==> config.mk <==
export PLATFORM = asap7
export DESIGN_NAME = jk_excite_seq
export DESIGN_NICKNAME = d
export VERILOG_FILES = /design/src/rtl/jk_excite_seq.sv
export SDC_FILE = /design/constraint.sdc
export NUM_CORES = 1
export LEC_CHECK = 0
export BUFFER_PORTS_ARGS = -buffer_cell BUFx2_ASAP7_75t_R
export CAP_MARGIN = 30
export CORE_UTILIZATION = 46
export CORNER = BC
export CTS_BUF_LIST = BUFx8_ASAP7_75t_R
export CTS_CLUSTER_SIZE = 28
export DETAILED_ROUTE_END_ITERATION = 7
export MAX_ROUTING_LAYER = M5
export PLACE_DENSITY = 0.81
export SYNTH_ARGS = -nofsm -noshare
export SYNTH_HDL_FRONTEND = slang
export SYNTH_SLANG_ARGS = --single-unit
==> constraint.sdc <==
# times in ps, capacitances in fF
create_clock -name clk -period 140 [get_ports clk]
set_input_delay 28 -clock clk [delete_from_list [all_inputs] [get_ports clk]]
set_output_delay 28 -clock clk [all_outputs]
set_load 0.5 [all_outputs]
==> src/rtl/jk_excite_seq.sv <==
// JK bank excitation driver: one-cycle J/K pulse per accepted target; optional CHECK stage under JK_SEQ_CHECK_EN.
// Accept->J/K next cycle, done 2 (no check) or 3 (check) edges later; in_ready low while busy, source must hold.
module jk_excite_seq #(
  parameter int WIDTH = 4,
  parameter int CNT_W = 8
) (
  input  logic             clk,
  input  logic             rst_n,
  input  logic             in_valid,
  output logic             in_ready,
  input  logic [WIDTH-1:0] in_data,
  input  logic [WIDTH-1:0] q_in,
  output logic [WIDTH-1:0] j_out,
  output logic [WIDTH-1:0] k_out,
  output logic             busy,
  output logic             done,
  output logic             mismatch,
  output logic [CNT_W-1:0] err_cnt
);

  typedef enum logic [1:0] {IDLE, DRIVE, CHECK} state_t;

  state_t state;

`ifdef JK_SEQ_CHECK_EN
  logic [WIDTH-1:0] target;
`else
  assign mismatch = 1'b0;
  assign err_cnt  = '0;
`endif

  assign in_ready = (state == IDLE);
  assign busy     = (state != IDLE);

  always_ff @(posedge clk) begin
    if (!rst_n) begin
      state <= IDLE;
      j_out <= '0;
      k_out <= '0;
      done  <= 1'b0;
`ifdef JK_SEQ_CHECK_EN
      target   <= '0;
      mismatch <= 1'b0;
      err_cnt  <= '0;
`endif
    end else begin
      done <= 1'b0;
`ifdef JK_SEQ_CHECK_EN
      mismatch <= 1'b0;
`endif
      case (state)
        IDLE: begin
          if (in_valid) begin
`ifdef JK_SEQ_CHECK_EN
            target <= in_data;
`endif
            // set only bits rising, reset only bits falling; never toggle
            j_out <= ~q_in & in_data;
            k_out <= q_in & ~in_data;
            state <= DRIVE;
          end
        end
        DRIVE: begin
          j_out <= '0;
          k_out <= '0;
`ifdef JK_SEQ_CHECK_EN
          state <= CHECK;
`else
          state <= IDLE;
          done  <= 1'b1;
`endif
        end
        CHECK: begin
`ifdef JK_SEQ_CHECK_EN
          done <= 1'b1;
          if (q_in != target) begin
            mismatch <= 1'b1;
            if (err_cnt != {CNT_W{1'b1}})
              err_cnt <= err_cnt + 1'b1;
          end
`endif
          state <= IDLE;
        end
        default: state <= IDLE;
      endcase
    end
  end

endmodule

Word-level counts from Yosys, hierarchy flattened
Cells that the tools add are included.
Cells by class
  reduce and logical (&&, ||, !) cells: 4
  bitwise gates (word level): 4
  equality and inequality tests: 1
  multiplexer cells: 5
Operator list (number)
  one-hot mux 4 bit (2 select lines): 2
  bitwise AND 4 bit: 2
  two-way mux 4 bit: 2
  NOT 4 bit: 2
  AND reduction 2 bit: 2
  logical NOT 2 bit: 1
  != test 2 bit (second input constant): 1
  nonzero test 2 bit: 1
  two-way mux 1 bit: 1
Word-level totals
  bits in registers: 10
  word-level logic and storage cells: 18
  output and inout bits: 20

Depth between registers and ports, before layout
  depth in word-level cells: 4
  gate-level depth with buffers: 4

Worst setup path before layout
No wires, ideal clock.
  path type: input port to flip-flop
  from: in in_valid
  to: reg j_out[2]
  data required time: 124.8 ps
  arrival: 91.0 ps
  stages: 4
  slack: 33.8 ps
  path buffers: 2
  cell sequence: BUFx6f -> BUFx12f -> AND3x1 -> OA211x2
Between the ends
  word-level cells in the longest chain between the ends: 2
RTL lines
  start, declared: RTL line 9  | input logic in_valid,
  != test 2 bit (no source line)
  AND reduction 2 bit (no source line)
  end signal, assigned: RTL line 58  | j_out <= ~q_in & in_data;
  end, declared: RTL line 13  | output logic [WIDTH-1:0] j_out,
Every way passes these cells.
A chain may end at the register's enable or synchronous reset.

Final worst setup path
  from: reg state[0]
  to: out busy
RTL lines
  start, declared: RTL line 23  | state_t state;
  start signal, assigned: RTL line 37  | state <= IDLE;
  start signal, assigned: RTL line 60  | state <= DRIVE;
  start signal, assigned: RTL line 69  | state <= IDLE;
  end, declared: RTL line 15  | output logic busy,
No word-level cell between the ends.

==> impl_metrics.py <==
metrics = {
    "run_status": {
        "status": "completed",
    },
    "power": {
        "p_leak_nw": 5.38,
        "powerDensity_nw_per_um2": 33100,
        "vdd_drop_max_mv": 9.83,
    },
    "floorplan": {
        "start_util_pct": 49.7,
        "rows": 14,
        "pin_count": 31,
        "core_area_um2": 14.9,
        "dieArea_um2": 36.1,
        "die_h_um": 6.01,
        "fp.dieW_um": 6.01,
    },
    "layout": {
        "post-route-util_pct": 65.1,
        "layout_common_cells": "21 x BUFx2, 14 x INVx1, 9 x AND3x1, 9 x TIELOx1, 9 x DFFHQNx1",
        "nFillCells": 92,
        "layout_commonest_cell": "BUFx2",
        "syn_to_final_growth_pct": 30.9,
        "fin_nets": 97,
        "diodes": 0,
        "layout-drive-gt1-share_pct": 37.6,
    },
    "clocking": {
        "clk_latency_ps": 32,
        "cts_buffer_depth": 2,
        "clockRootBuffer": "BUFx8",
        "cts_max_level": 1,
        "cts.sinks": 10,
        "cts_tree": "done",
        "cts_buffers": 3,
        "cts.clk_slew.worst_paths_ps": 9,
    },
    "sta": {
        "maxSlewHeadroom_pct": 81.1,
        "fin_skew_ps": 0.696,
        "worst-slew-pin-transition_ps": 60.6,
        "grt_setup_unrepaired": "no",
        "final.setup.tns_ps": 0,
        "fin_crit_sh_pct": 91.4,
        "finalSetupViolCount": 0,
        "fin_crit_ps": 128,
        "fmax_mhz": 7810,
        "worst_slack_ps": 12.0,
        "hold_viol": 0,
        "drv_slew": 0,
    },
    "global_route": {
        "grt_max_degree": 18,
        "overflow": 0,
        "grt_pass1_wl_um": 221,
        "grt_usage_pct": 6.20,
        "grt_pass1_vias": 560,
    },
    "synthesis": {
        "ys_types": 12,
        "yosysSeqAreaShare_pct": 39.4,
        "syn-cell-area_um2": 7.41,
        "syn_avg_cell_area_um2": 0.116,
        "ys_seq_elements": 10,
        "synth_cells": 64,
        "yosysWarnings": 1,
    },
    "route": {
        "detail-route-antenna-nets": 0,
        "wl_m2_um": 44,
        "drc": 0,
        "first_iter_violations": 6,
        "top_layer": "M5",
        "vias": 519,
        "viasPerCell": 4.59,
        "m3_length_um": 54,
        "totalWireLength_um": 127,
        "wl_m4_um": 19,
        "first_pass_iters": 3,
        "wl_per_cell_um": 1.12,
    },
    "job": {
        "drv_cap": 0,
    },
    "worst_setup_path": {
        "cp_slowest_cell": "DFFHQNx2",
        "r2r_slack_ps": 44,
        "required_ps": 112,
        "start_kind": "register",
        "critPathArrivalTime_ps": 100,
        "crit_fanout": 3,
        "max_stage_delay_ps": 43,
        "path_class": "reg -> out",
        "worstPathCellList": "INVx1 -> BUFx2",
        "end_kind": "output port",
    },
    "min_path": {
        "holdCritPathClass": "in -> reg",
    },
    "place": {
        "place_congestion": 0.523,
        "portBuffers": 21,
        "dpl.hpwl_um": 103,
        "place_ws_ps": 16.8,
    },
}
cells in the mapped netlist (all sizes together):
cell,instances,area [um^2]
INV,14,0.612
OAI22,4,0.583
DFFHQN,10,2.92
NOR2,4,0.350
NAND2,4,0.350
AND2,1,0.0875
TIELO,1,0.0437
AND3,9,0.787
BUF,13,1.21
OA211,4,0.467
final cells by class:
class                      count  area (um^2)  area share, %
sequential                    10         2.93           30.2
multi-input combinational     26         2.62           27.1
timing repair buffer          22         1.62           16.7
tap                           28        0.816           8.42
clock buffer                   4        0.700           7.22
inverter                      14        0.612           6.32
tie                            9        0.394           4.06
cell families (layout without fill, tap and decap cells):
group / count (synthesis) / count (layout) / share of synthesized area, %
AOI/OAI and AO/OA: 8 / 8 / 14.2
buffers and inverters: 27 / 40 / 24.6
DFF: 10 / 10 / 39.4
other: 1 / 9 / 0.591
and+or+nand+nor: 18 / 18 / 21.3
what timing repair did:
action / in CTS / in global routing
setup endpoints to repair: 2 / 0
setup buffers: 1 / 0
hold endpoints to repair: 0 / 0
resized for setup: 1 / 0
hold buffers: 0 / 0
final timing paths:
check	from	to	cells past startpoint
max	state[0]	busy	2
min	q_in[0]	j_out[0]	3
max reg2reg	state[0]	j_out[1]	2
min reg2reg	j_out[3]	j_out[3]	2
per-layer routing:
metal / global-route usage, % / up-vias
M1: - / 221
M2: 9.55 / 251
M3: 8.32 / 35
M4: 3.14 / 12
M5: 2.61 / 0
M6: - / 0
M7: - / -
flip-flops by register name, summed over array words and instances, names as in the netlist:
register	flops
state	1
j_out	4
k_out	4
done	1
metrics by stage:
stage	area [um^2]	cells	hold slack (ps)	power, mW
3_3_place_gp	8.89	108	45.7	0.151
2_1_floorplan	7.76	72	34.9	0.148
3_5_place_dp	8.89	108	46.2	0.152
5_1_grt	9.70	113	15.7	0.329
6_report	9.70	113	15.4	0.321
4_1_cts	9.70	113	15.2	0.322
worst max-delay path, delay by kind of cell, from the launching register on:
kind / cells / cell delay (ps)
DFF: 1 / 43
buffers and inverters: 2 / 24
power by group:
group | total [mW] | switching (mW) | internal (mW) | leakage, nW
clock | 0.171 | 0.0422 | 0.128 | 0.609
combinational | 0.0342 | 0.0174 | 0.0167 | 3.10
sequential | 0.116 | 0.00283 | 0.114 | 1.68
total | 0.321 | 0.0624 | 0.259 | 5.38
No activity file was read; power rests on OpenSTA's default activity.
